--- config.mk ---
export PLATFORM = ihp-sg13g2
export DESIGN_NAME = cache_controller
export DESIGN_NICKNAME = d
export VERILOG_FILES = /design/src/rtl/cache_controller.sv
export SDC_FILE = /design/constraint.sdc
export NUM_CORES = 1
export LEC_CHECK = 0
export BUFFER_PORTS_ARGS = -buffer_cell sg13g2_buf_1
export CAP_MARGIN = 20
export CORE_ASPECT_RATIO = 1.4
export CORE_MARGIN = 30
export CORE_UTILIZATION = 56
export CTS_CLUSTER_SIZE = 7
export DETAILED_ROUTE_END_ITERATION = 8
export PLACE_DENSITY = 0.87
export SKIP_LAST_GASP = 1
export SLEW_MARGIN = 10
export SYNTH_ARGS = -nofsm -noshare
export SYNTH_HDL_FRONTEND = slang
export SYNTH_SLANG_ARGS = --single-unit
--- constraint.sdc ---
create_clock -name clk -period 11.35 [get_ports clk]
set_clock_uncertainty 0.05 [all_clocks]
set_input_delay 2.27 -clock clk [delete_from_list [all_inputs] [get_ports clk]]
set_output_delay 2.27 -clock clk [all_outputs]
set_load 0.01 [all_outputs]
--- src/rtl/cache_controller.sv ---
// cache_controller: sequencer for a 4-way set-associative cache with
// write-through stores, read-miss fill from backing memory, per-set FIFO
// replacement pointers and saturating hit/miss statistics.
module cache_controller #(
    parameter int NUM_SETS  = 32,
    parameter int NUM_WAYS  = 4,
    parameter int INDEX_LSB = 5,
    parameter int CNT_W     = 16,
    localparam int IDX_W    = $clog2(NUM_SETS),
    localparam int WAY_W    = $clog2(NUM_WAYS)
) (
    input  logic             clk,
    input  logic             reset,
    input  logic             cpu_req,
    input  logic             cpu_we,
    input  logic [31:0]      cpu_addr,
    input  logic [31:0]      cpu_wdata,
    output logic [31:0]      cpu_rdata,
    output logic             cpu_ready,
    output logic             cpu_busy,
    output logic             c_read,
    output logic             c_write,
    output logic [31:0]      c_addr,
    output logic [31:0]      c_wdata,
    input  logic [31:0]      c_rdata,
    input  logic             c_hit,
    output logic [WAY_W-1:0] c_replace_way,
    output logic             mem_req,
    output logic             mem_we,
    output logic [31:0]      mem_addr,
    output logic [31:0]      mem_wdata,
    input  logic [31:0]      mem_rdata,
    input  logic             mem_ack,
    output logic [CNT_W-1:0] hit_count,
    output logic [CNT_W-1:0] miss_count
);

    localparam logic [2:0] S_IDLE   = 3'd0;
    localparam logic [2:0] S_LOOKUP = 3'd1;
    localparam logic [2:0] S_MEM_RD = 3'd2;
    localparam logic [2:0] S_FILL   = 3'd3;
    localparam logic [2:0] S_MEM_WR = 3'd4;
    localparam logic [2:0] S_RESP   = 3'd5;

    logic [2:0]                      state_q, state_d;
    logic                            we_q, we_d;
    logic [31:0]                     addr_q, addr_d;
    logic [31:0]                     wdata_q, wdata_d;
    logic [31:0]                     rdata_q, rdata_d;
    logic                            lk_hit_q, lk_hit_d;
    logic [CNT_W-1:0]                hit_q, hit_d;
    logic [CNT_W-1:0]                miss_q, miss_d;
    logic [NUM_SETS-1:0][WAY_W-1:0]  ptr_q, ptr_d;
    logic [IDX_W-1:0]                idx;

    assign idx = addr_q[INDEX_LSB +: IDX_W];

    // Next-state and datapath update for the request sequencer
    always_comb begin
        state_d  = state_q;
        we_d     = we_q;
        addr_d   = addr_q;
        wdata_d  = wdata_q;
        rdata_d  = rdata_q;
        lk_hit_d = lk_hit_q;
        hit_d    = hit_q;
        miss_d   = miss_q;
        ptr_d    = ptr_q;
        case (state_q)
            S_IDLE: begin
                if (cpu_req) begin
                    we_d    = cpu_we;
                    addr_d  = cpu_addr;
                    wdata_d = cpu_wdata;
                    state_d = S_LOOKUP;
                end
            end
            S_LOOKUP: begin
                lk_hit_d = c_hit;
                if (c_hit) hit_d  = (hit_q  == '1) ? hit_q  : hit_q  + CNT_W'(1);
                else       miss_d = (miss_q == '1) ? miss_q : miss_q + CNT_W'(1);
                if (we_q) begin
                    state_d = S_MEM_WR;
                end else if (c_hit) begin
                    rdata_d = c_rdata;
                    state_d = S_RESP;
                end else begin
                    state_d = S_MEM_RD;
                end
            end
            S_MEM_RD: begin
                if (mem_ack) begin
                    rdata_d = mem_rdata;
                    state_d = S_FILL;
                end
            end
            S_MEM_WR: begin
                if (mem_ack) state_d = S_FILL;
            end
            S_FILL: begin
                // Only a miss allocates a new way, so only a miss advances the FIFO
                if (!lk_hit_q)
                    ptr_d[idx] = (ptr_q[idx] == WAY_W'(NUM_WAYS - 1)) ? '0 : ptr_q[idx] + WAY_W'(1);
                state_d = S_RESP;
            end
            S_RESP:  state_d = S_IDLE;
            default: state_d = S_IDLE;
        endcase
    end

    // State registers; async reset aborts any in-flight access
    always_ff @(posedge clk or posedge reset) begin
        if (reset) begin
            state_q  <= S_IDLE;
            we_q     <= 1'b0;
            addr_q   <= '0;
            wdata_q  <= '0;
            rdata_q  <= '0;
            lk_hit_q <= 1'b0;
            hit_q    <= '0;
            miss_q   <= '0;
            ptr_q    <= '0;
        end else begin
            state_q  <= state_d;
            we_q     <= we_d;
            addr_q   <= addr_d;
            wdata_q  <= wdata_d;
            rdata_q  <= rdata_d;
            lk_hit_q <= lk_hit_d;
            hit_q    <= hit_d;
            miss_q   <= miss_d;
            ptr_q    <= ptr_d;
        end
    end

    // Strobes decode straight from state so reset drops them without a clock
    assign cpu_ready     = (state_q == S_RESP);
    assign cpu_busy      = (state_q != S_IDLE);
    assign cpu_rdata     = rdata_q;
    assign c_read        = (state_q == S_LOOKUP);
    assign c_write       = (state_q == S_FILL);
    assign c_addr        = addr_q;
    // On a read fill the fetched word already sits in the load-data register
    assign c_wdata       = we_q ? wdata_q : rdata_q;
    assign c_replace_way = ptr_q[idx];
    assign mem_req       = (state_q == S_MEM_RD) || (state_q == S_MEM_WR);
    assign mem_we        = (state_q == S_MEM_WR);
    assign mem_addr      = addr_q;
    assign mem_wdata     = wdata_q;
    assign hit_count     = hit_q;
    assign miss_count    = miss_q;

endmodule

==> results of run 1 <==
[state kept, by name (all words and copies together) (netlist names)]
register,cells
state_q,3
ptr_q,64
cpu_rdata,32
miss_count,16
c_addr,32
mem_wdata,32
hit_count,16
we_q,1
lk_hit_q,1
[power breakdown]
group | total [mW] | internal, mW | switching (mW)
Sequential | 1.42 | 1.27 | 0.148
Clock | 0.628 | 0.419 | 0.209
Combinational | 0.830 | 0.369 | 0.462
Total | 2.88 | 2.06 | 0.818
[path summary, 6_finish.rpt]
path	to	slack, ns
worst max-delay path	c_replace_way[0]	6.99
worst min-delay path	ptr_q[24]	0.24
worst max register to register	ptr_q[11]	8.87
worst min register to register	ptr_q[24]	0.24
max in group asynchronous	ptr_q[23]	7.66
min in group asynchronous	miss_count[1]	2.12
[critical path, cell delays in order (launching register included)]
cell and delay, ns:
dfrbpq_1 0.24, buf_1 0.25, buf_1 0.25, mux2_1 0.21, a22oi_1 0.10, mux4_1 0.19
and2_2 0.16, inv_1 0.15, buf_1 0.13
[layout by cell type (no fill, tap or decap), types with 17 or more instances in the layout]
master    Yosys  final
dfrbpq_1    197    197
nand3_1      30     30
mux2_1      173    173
nand2_1      65     65
and2_1       41     41
a21oi_1      75     75
inv_1        18     23
buf_1        72    417
xnor2_1      17     17
nor2_1       66     66
o21ai_1      24     24
buf_8         6     33
[routing by layer]
layer	part of all wire	GRT usage	vias up
Metal1	-	-	3858
Metal2	0.51	0.265	3707
Metal3	0.45	0.163	265
Metal4	0.042	0.00372	0
Metal5	0	0	-
[layout make-up]
class / instances / area, µm²
timing repair buffer: 417 / 3030
clock buffer: 49 / 1500
fill: 1323 / 9770
sequential: 197 / 9650
inverter: 19 / 105
multi-input combinational: 563 / 6750
clock inverter: 5 / 27.2
[metrics by stage]
step / area [µm²] / hold slack, ns / instances / total power, mW / setup WS [ns]
floorplan: 17400 / 0.212 / 869 / 1.94 / 5.48
global placement: 19500 / 0.221 / 1196 / 2.21 / 7.35
detailed placement: 19500 / 0.225 / 1196 / 2.24 / 7.26
CTS: 21100 / 0.237 / 1250 / 2.88 / 6.97
global route: 21100 / 0.253 / 1250 / 2.99 / 6.81
finish: 21100 / 0.236 / 1250 / 2.88 / 6.99
[cell families (layout without fill, tap and decap cells)]
| kind of cell | after synthesis | count (layout) | synth area share |
|---|---|---|---|
| AOI/OAI and AO/OA | 112 | 112 | 0.0601 |
| xor gates and xnor gates | 27 | 27 | 0.0225 |
| buffers and inverters | 109 | 490 | 0.0582 |
| DFF | 197 | 197 | 0.554 |
| muxes | 174 | 174 | 0.182 |
| and+or+nand+nor | 250 | 250 | 0.122 |
==> out/metrics.yaml, run 1 <==
status: "complete, but fails checks"
violations: "fanout limit"
syn_area_mm2: 0.0174
worst_pin_slew_ns: 0.382
rows: 55
synthToLayoutAreaGrowth_pct: 21.0
drc: 0
worst_setup_path_start_kind: "register"
hold_viol: 0
diodes: 0
rsz0062_at_grt: "no"
grt_max_degree: 17
track_usage: 0.105
post-route-util: 0.683
endpoint_kind: "primary output"
hpwlAfterDp_um: 37400
synth_area_leaders: "dfrbpq_1 (55%), mux2_1 (18%), a21oi_1 (3.9%)"
period_minus_slack_ns: 4.36
powerDensity_mw_per_mm2: 137
synthTopCellsByCount: "dfrbpq_1 (197), mux2_1 (173), a21oi_1 (75)"
crit_start: "c_addr[5]"
coreArea_mm2: 0.0308
vias_per_cell: 6.26
grt_overflow: 0
path_class: "reg2out"
initial_core_util: 0.565
io_buffer_count: 333
syn_avg_cell_area_um2: 20.0
antenna_found_initial: 0
setup_viol: 0
cts_buffers: 49
synthFlopType: "dfrbpq_1"
synth_top_cell_area_share: 0.554
clkTransAtPathRegs_ns: 0.03
avgRoutedWirePerCell_um: 36.4
arrival_ns: 2.04
grt_pass1_vias: 8018
cap_viol_max_count: 0
hold-path-cell-count: 2
dieArea_mm2: 0.0562
postCtsHoldBufs: 0
cts_buffer_depth: 3
htree_num_levels: 5
wl_metal4_um: 1890
tns_ns: 0
die_h_um: 269
vdd_drop_max_mv: 1.95
insertion_delay_ns: 0.36
hp-start: "ptr_q[24]"
drt-pass1-iter-count: 5
fin_nets: 1381
yosysSeqAreaShare: 0.554
cts_tree: "done"
fmaxAchievable_mhz: 229
synth.most_common_cell: "dfrbpq_1"
crit_fanout: 8
routed-via-count: 7830
drive_above_1_share: 0.0464
synthCells: 869
fp.dieW_um: 209
cts_resized: 0
clock_sinks: 197
ioPinCount: 334
slew_headroom: 0.848
cts_root_buf: "buf_8"
hp-class: "reg2reg"
wl_metal2_um: 23300
report.final.slew_viol_count: 0
ys_ff_latch: 197
rr_worst_depth: 11
synth_fp_nets: 1003
drt-initial-drc-count: 589
grt_pass1_wl_um: 65400
detail_route.wirelength_um: 45600
yosysWarnings: 1
wl_metal3_um: 20400
layout_worst_path_cycle_share: 0.384
drv_fanout: 1
synth_cell_type_count: 34
p_leak_nw: 775
r2r-start: "c_addr[5]"
globalplace.congestion: 0.658
postCtsSetupBuffers: 0
required_ns: 9.03
yosys.area.top_type: "dfrbpq_1"
ant_nets: 0
nWellTaps: 0
Power figures use the tool's default switching activity.
==> run 2, diff against run 1 <==
--- a/config.mk
+++ b/config.mk
@@ -9,10 +9,10 @@
 export CAP_MARGIN = 20
 export CORE_ASPECT_RATIO = 1.4
 export CORE_MARGIN = 30
-export CORE_UTILIZATION = 56
+export CORE_UTILIZATION = 47
 export CTS_CLUSTER_SIZE = 7
 export DETAILED_ROUTE_END_ITERATION = 8
-export PLACE_DENSITY = 0.87
+export PLACE_DENSITY = 0.77
 export SKIP_LAST_GASP = 1
 export SLEW_MARGIN = 10
 export SYNTH_ARGS = -nofsm -noshare
==> constraint.sdc (replaced) <==
create_clock -name clk -period 3.7 [get_ports clk]
set_clock_uncertainty 0.05 [all_clocks]
set_input_delay 0.74 -clock clk [delete_from_list [all_inputs] [get_ports clk]]
set_output_delay 0.74 -clock clk [all_outputs]
set_load 0.01 [all_outputs]
==> run 2 against run 1 <==
The run still ends with fanout limit unresolved. Routed wire length is 3.4% lower. Cell count up 0.24%. Worst setup slack worse by 6.2 ns. Sequential share of layout area decreased by 0.055 points. Total power rose to 3.0 times the previous value. Non-clock buffer count grew 3. Sequential power rose to 3.0 times the previous value. Global-route usage is 1.3 points lower. Register-to-register slack got worse by 7.7 ns. Count of clock-buffer cells in the layout stayed put.
==> out/metrics.yaml, run 2 (synthesized netlist as in run 1, its figures left out) <==
vdd_drop_max_mv: 4.25
pwr-share-seq: 0.495
tns_ns: 0
grt_max_degree: 17
path_class: "reg2out"
cts_buffer_depth: 3
worst_setup_path_start_kind: "register"
n_fill_cell: 1878
worst_pin_slew_ns: 0.458
p_leak_nw: 1130
violations: "fanout limit"
fmaxAchievable_mhz: 342
initial_core_util: 0.473
synthToLayoutAreaGrowth_pct: 21.1
htree_num_levels: 5
r2r_end: "ptr_q[49]"
grt_overflow: 0
hold_viol: 0
drive_above_1_share: 0.0479
required_ns: 2.91
timing.hold.ws_ns: 0.237
layout_common_cells: "buf_1 (419), dfrbpq_1 (197), mux2_1 (173)"
endpoint_kind: "primary output"
track_usage: 0.0919
drt-pass1-iter-count: 4
crit_fanout: 8
layout_worst_path_cycle_share: 0.790
hp-start: "ptr_q[0]"
reg2reg_slack_ns: 1.21
drt-initial-drc-count: 455
status: "complete, but fails checks"
hp-class: "reg2reg"
rows: 60
powerDensity_mw_per_mm2: 415
postCtsSetupBuffers: 0
postCtsHoldBufs: 0
fin_nets: 1384
final_common_cell: "buf_1"
regMostFlops: "ptr_q"
dieArea_mm2: 0.0641
report.final.slew_viol_count: 0
globalplace.congestion: 0.629
crit_path_end: "c_replace_way[0]"
detail_route.wirelength_um: 44000
insertion_delay_ns: 0.37
cts_buffers: 49
die_h_um: 288
r2r-start: "c_addr[5]"
period_minus_slack_ns: 2.92
grt_pass1_wl_um: 63600
drc: 0
combPwrFrac: 0.285
drv_fanout: 1
nWellTaps: 0
antenna_found_initial: 0
coreArea_mm2: 0.0368
cts_resized: 0
power.net_switching_mw: 2.43
cts_root_buf: "buf_8"
netSwitchingFraction: 0.278
vias_per_cell: 6.07
cap_viol_max_count: 0
routed-via-count: 7606
setup_viol: 0
crit_start: "c_addr[5]"
avgRoutedWirePerCell_um: 35.1
io_buffer_count: 333
grt_pass1_vias: 8046
p_clk_frac: 0.220
diodes: 0
clkTransAtPathRegs_ns: 0.03
fp.dieW_um: 223
rsz0062_at_grt: "no"
hpwlAfterDp_um: 37100
largest_register_ffs: 64
ant_nets: 0
ioPinCount: 334
rr_worst_depth: 12
internal_power_mw: 6.32
clock_sinks: 197
arrival_ns: 2.13
slew_headroom: 0.817
cts_tree: "done"
## run 2: changes by cell type in the layout (fill, tap and decap cells not counted), sizes merged
cell and delta:
buf +3
## run 2: power by group through the flow
stage | sequential, mW | clock [mW] | combinational, mW
after floorplan | 4.29 | 0 | 1.65
after global placement | 4.34 | 0 | 2.46
after detailed placement | 4.34 | 0 | 2.51
after CTS | 4.33 | 1.94 | 2.51
after global routing | 4.40 | 2.03 | 2.71
final | 4.33 | 1.92 | 2.49
## run 2: layout make-up
class / count / area, µm² / area share
Multi-Input combinational cell: 563 / 6750 / 0.320
Clock buffer: 49 / 1500 / 0.0713
Inverter: 19 / 107 / 0.00508
Sequential cell: 197 / 9650 / 0.458
Timing Repair Buffer: 420 / 3050 / 0.145
Clock inverter: 5 / 27.2 / 0.00129
## run 2: per-stage QoR
stage | power, mW | worst slack (ns) | area, µm² | instances | utilization
after floorplan | 5.94 | 1.01 | 17400 | 869 | -
after global placement | 6.79 | 1.23 | 19600 | 1199 | 0.531
after detailed placement | 6.85 | 1.15 | 19600 | 1199 | 0.531
after CTS | 8.79 | 0.743 | 21100 | 1253 | 0.573
after global routing | 9.14 | 0.602 | 21100 | 1253 | 0.573
final | 8.75 | 0.778 | 21100 | 1253 | 0.573
## run 2: worst max-delay path: stages (launching register included)
cell and delay (ns):
dfrbpq_1 0.26, buf_1 0.21, buf_1 0.22, buf_1 0.17, mux2_1 0.18, a22oi_1 0.08
mux4_1 0.18, and2_2 0.14, inv_1 0.17, buf_1 0.13
## run 2: worst min-delay path by stage
| stage | slack, ns | depth (start not counted) | endpoint |
|---|---|---|---|
| after floorplan | 0.21 | 2 | ptr_q[0] |
| after global placement | 0.22 | 2 | ptr_q[2] |
| after detailed placement | 0.23 | 2 | ptr_q[26] |
| after CTS | 0.23 | 2 | ptr_q[0] |
| after global routing | 0.25 | 1 | hit_count[5] |
| final | 0.24 | 2 | ptr_q[0] |
## run 2: per-layer routing
layer,vias to the layer above,track usage,routed length (µm)
Metal1,3872,-,-
Metal2,3540,0.220,22100
Metal3,194,0.152,20400
Metal4,0,0.00295,1460
Metal5,-,0,0
==> run 3, diff against run 2 <==
==> constraint.sdc (replaced) <==
create_clock -name clk -period 2.5 [get_ports clk]
set_clock_uncertainty 0.05 [all_clocks]
set_input_delay 0.5 -clock clk [delete_from_list [all_inputs] [get_ports clk]]
set_output_delay 0.5 -clock clk [all_outputs]
set_load 0.01 [all_outputs]
==> run 3 against run 2 <==
The flow still finishes with violations (fanout limit). Clock power is 49% higher. Total power grew 48%. Die area is the same. Critical path depth unchanged. Routed wire length decreased by 0.90%. Sequential cell count unchanged. Via count shrank 0.37%. Global-route usage shrank 0.14 points. Cell count rose by 0.40%. Final area increased by 0.38%. Sequential share of layout area decreased by 0.17 points. Register-to-register slack got worse by 0.75 ns.
==> out/metrics.yaml, run 3 (synthesized netlist as in run 1, its figures left out) <==
hold_viol: 0
diodes: 0
post-route-util: 0.575
timing.hold.ws_ns: 0.235
fin_nets: 1389
initial_core_util: 0.473
postCtsHoldBufs: 0
vias_per_cell: 6.02
cap_viol_max_count: 0
drive_above_1_share: 0.0556
wl_metal4_um: 1260
grt_pass1_wl_um: 62800
combPwrFrac: 0.286
pre_cts_slack_ns: 0.451
regMostFlops: "ptr_q"
critical_path.top_delay_family: "buffers and inverters"
wl_metal3_um: 20500
status: "complete, but fails checks"
worst-path-stages: 9
hpwlAfterDp_um: 36600
dieArea_mm2: 0.0641
setup_viol: 0
hp-start: "ptr_q[28]"
critical-path-max-stage-delay_ns: 0.23
cts_buffer_depth: 3
tns_ns: 0
nWellTaps: 0
ant_nets: 0
r2r_end: "ptr_q[17]"
largest_register_ffs: 64
violations: "fanout limit"
drv_fanout: 1
detail_route.wirelength_um: 43600
hp-class: "reg2reg"
grt_max_degree: 17
coreArea_mm2: 0.0368
vdd_drop_max_mv: 6.68
arrival_ns: 1.75
crit_path_end: "c_replace_way[0]"
htree_num_levels: 5
rows: 60
insertion_delay_ns: 0.37
final_common_cell: "buf_1"
p_clk_frac: 0.221
required_ns: 1.95
endpoint_kind: "primary output"
antenna_found_initial: 0
track_usage: 0.0904
globalplace.congestion: 0.633
worst_pin_slew_ns: 0.422
cts_tree: "done"
clkTransAtPathRegs_ns: 0.03
pwr-share-seq: 0.493
rsz0062_at_grt: "no"
internal_power_mw: 9.37
slowest_stage: "dfrbpq_1"
grt_overflow: 0
layout_common_cells: "buf_1 (415), dfrbpq_1 (197), mux2_1 (173)"
crit_buf_inv: 5
crit_start: "c_addr[6]"
ioPinCount: 334
p_leak_nw: 1120
cts_root_buf: "buf_8"
powerDensity_mw_per_mm2: 613
cts_buffers: 49
drc: 0
reg2reg_slack_ns: 0.46
fp.dieW_um: 223
r2r-start: "c_addr[5]"
die_h_um: 288
period_minus_slack_ns: 2.30
layout_worst_path_cycle_share: 0.919
clock_sinks: 197
hold-path-cell-count: 2
io_buffer_count: 333
avgRoutedWirePerCell_um: 34.7
routed-via-count: 7578
power.net_switching_mw: 3.60
grt_pass1_vias: 8015
worst_setup_path_start_kind: "register"
path_class: "reg2out"
drt-pass1-iter-count: 4
crit_chain: "buf_1 > buf_1 > inv_2 > nor2_1 > a22oi_1 > mux4_1 > and2_2 > inv_2 > buf_1"
report.final.slew_viol_count: 0
slew_headroom: 0.832
synthToLayoutAreaGrowth_pct: 21.6
wl_metal2_um: 21800
rr_worst_depth: 11
crit_path_frequent_cell: "buf_1"
netSwitchingFraction: 0.278
layout_setup_ws_ns: 0.203
fmaxAchievable_mhz: 435
drt-initial-drc-count: 438
crit_fanout: 7
==> run 3: cell types whose count changed in the layout (fill, tap and decap cells not counted) <==
cell and delta:
buf_2 +6, buf_1 -4, buf_4 +2, buf_8 +1, inv_1 -1, inv_2 +1
==> run 3: layer usage <==
metal   GRT usage  vias up  share of wire
Metal5          0        -              0
Metal4    0.00151        0          0.029
Metal3      0.151      178           0.47
Metal2      0.215     3520           0.50
Metal1          -     3880              -
==> run 3: final cells by class <==
| cell class | instances | area (µm²) |
|---|---|---|
| timing repair buffer | 425 | 3130 |
| clock buffer | 49 | 1500 |
| fill | 1895 | 15600 |
| clock inverter | 5 | 27.2 |
| inverter | 19 | 109 |
| multi-input combinational | 563 | 6750 |
| sequential | 197 | 9650 |
==> run 3: power by group through the flow <==
| stage | logic (mW) | clock network, mW | registers, mW |
|---|---|---|---|
| floorplan | 2.44 | 0 | 6.35 |
| CTS | 3.74 | 2.89 | 6.40 |
| finish | 3.71 | 2.86 | 6.39 |
| global placement | 3.66 | 0 | 6.40 |
| global route | 4.04 | 3.01 | 6.50 |
| detailed placement | 3.73 | 0 | 6.42 |
==> run 3: worst min path at each step <==
stage | slack (ns) | end
after floorplan | 0.21 | ptr_q[0]
after global placement | 0.22 | ptr_q[34]
after detailed placement | 0.23 | ptr_q[32]
after CTS | 0.23 | c_addr[24]
after global routing | 0.23 | mem_wdata[12]
final | 0.24 | ptr_q[28]
==> run 3: repair_timing <==
| action | 4_1_cts | 5_1_grt |
|---|---|---|
| setup endpoints to repair | 0 | 1 |
| setup buffers | 0 | 0 |
| resized for setup | 0 | 2 |
==> run 3: metrics by stage <==
stage / power, mW / instance area (µm²) / instances
6_report: 13.0 / 21200 / 1258
5_1_grt: 13.6 / 21200 / 1258
3_5_place_dp: 10.1 / 19600 / 1204
2_1_floorplan: 8.79 / 17400 / 869
4_1_cts: 13.0 / 21200 / 1258
3_3_place_gp: 10.1 / 19600 / 1204
==> run 3: tightest hold or removal path, stage by stage, from the launching register on <==
cell      delay [ns]
dfrbpq_1        0.17
nand2_1         0.03
o21ai_1         0.04
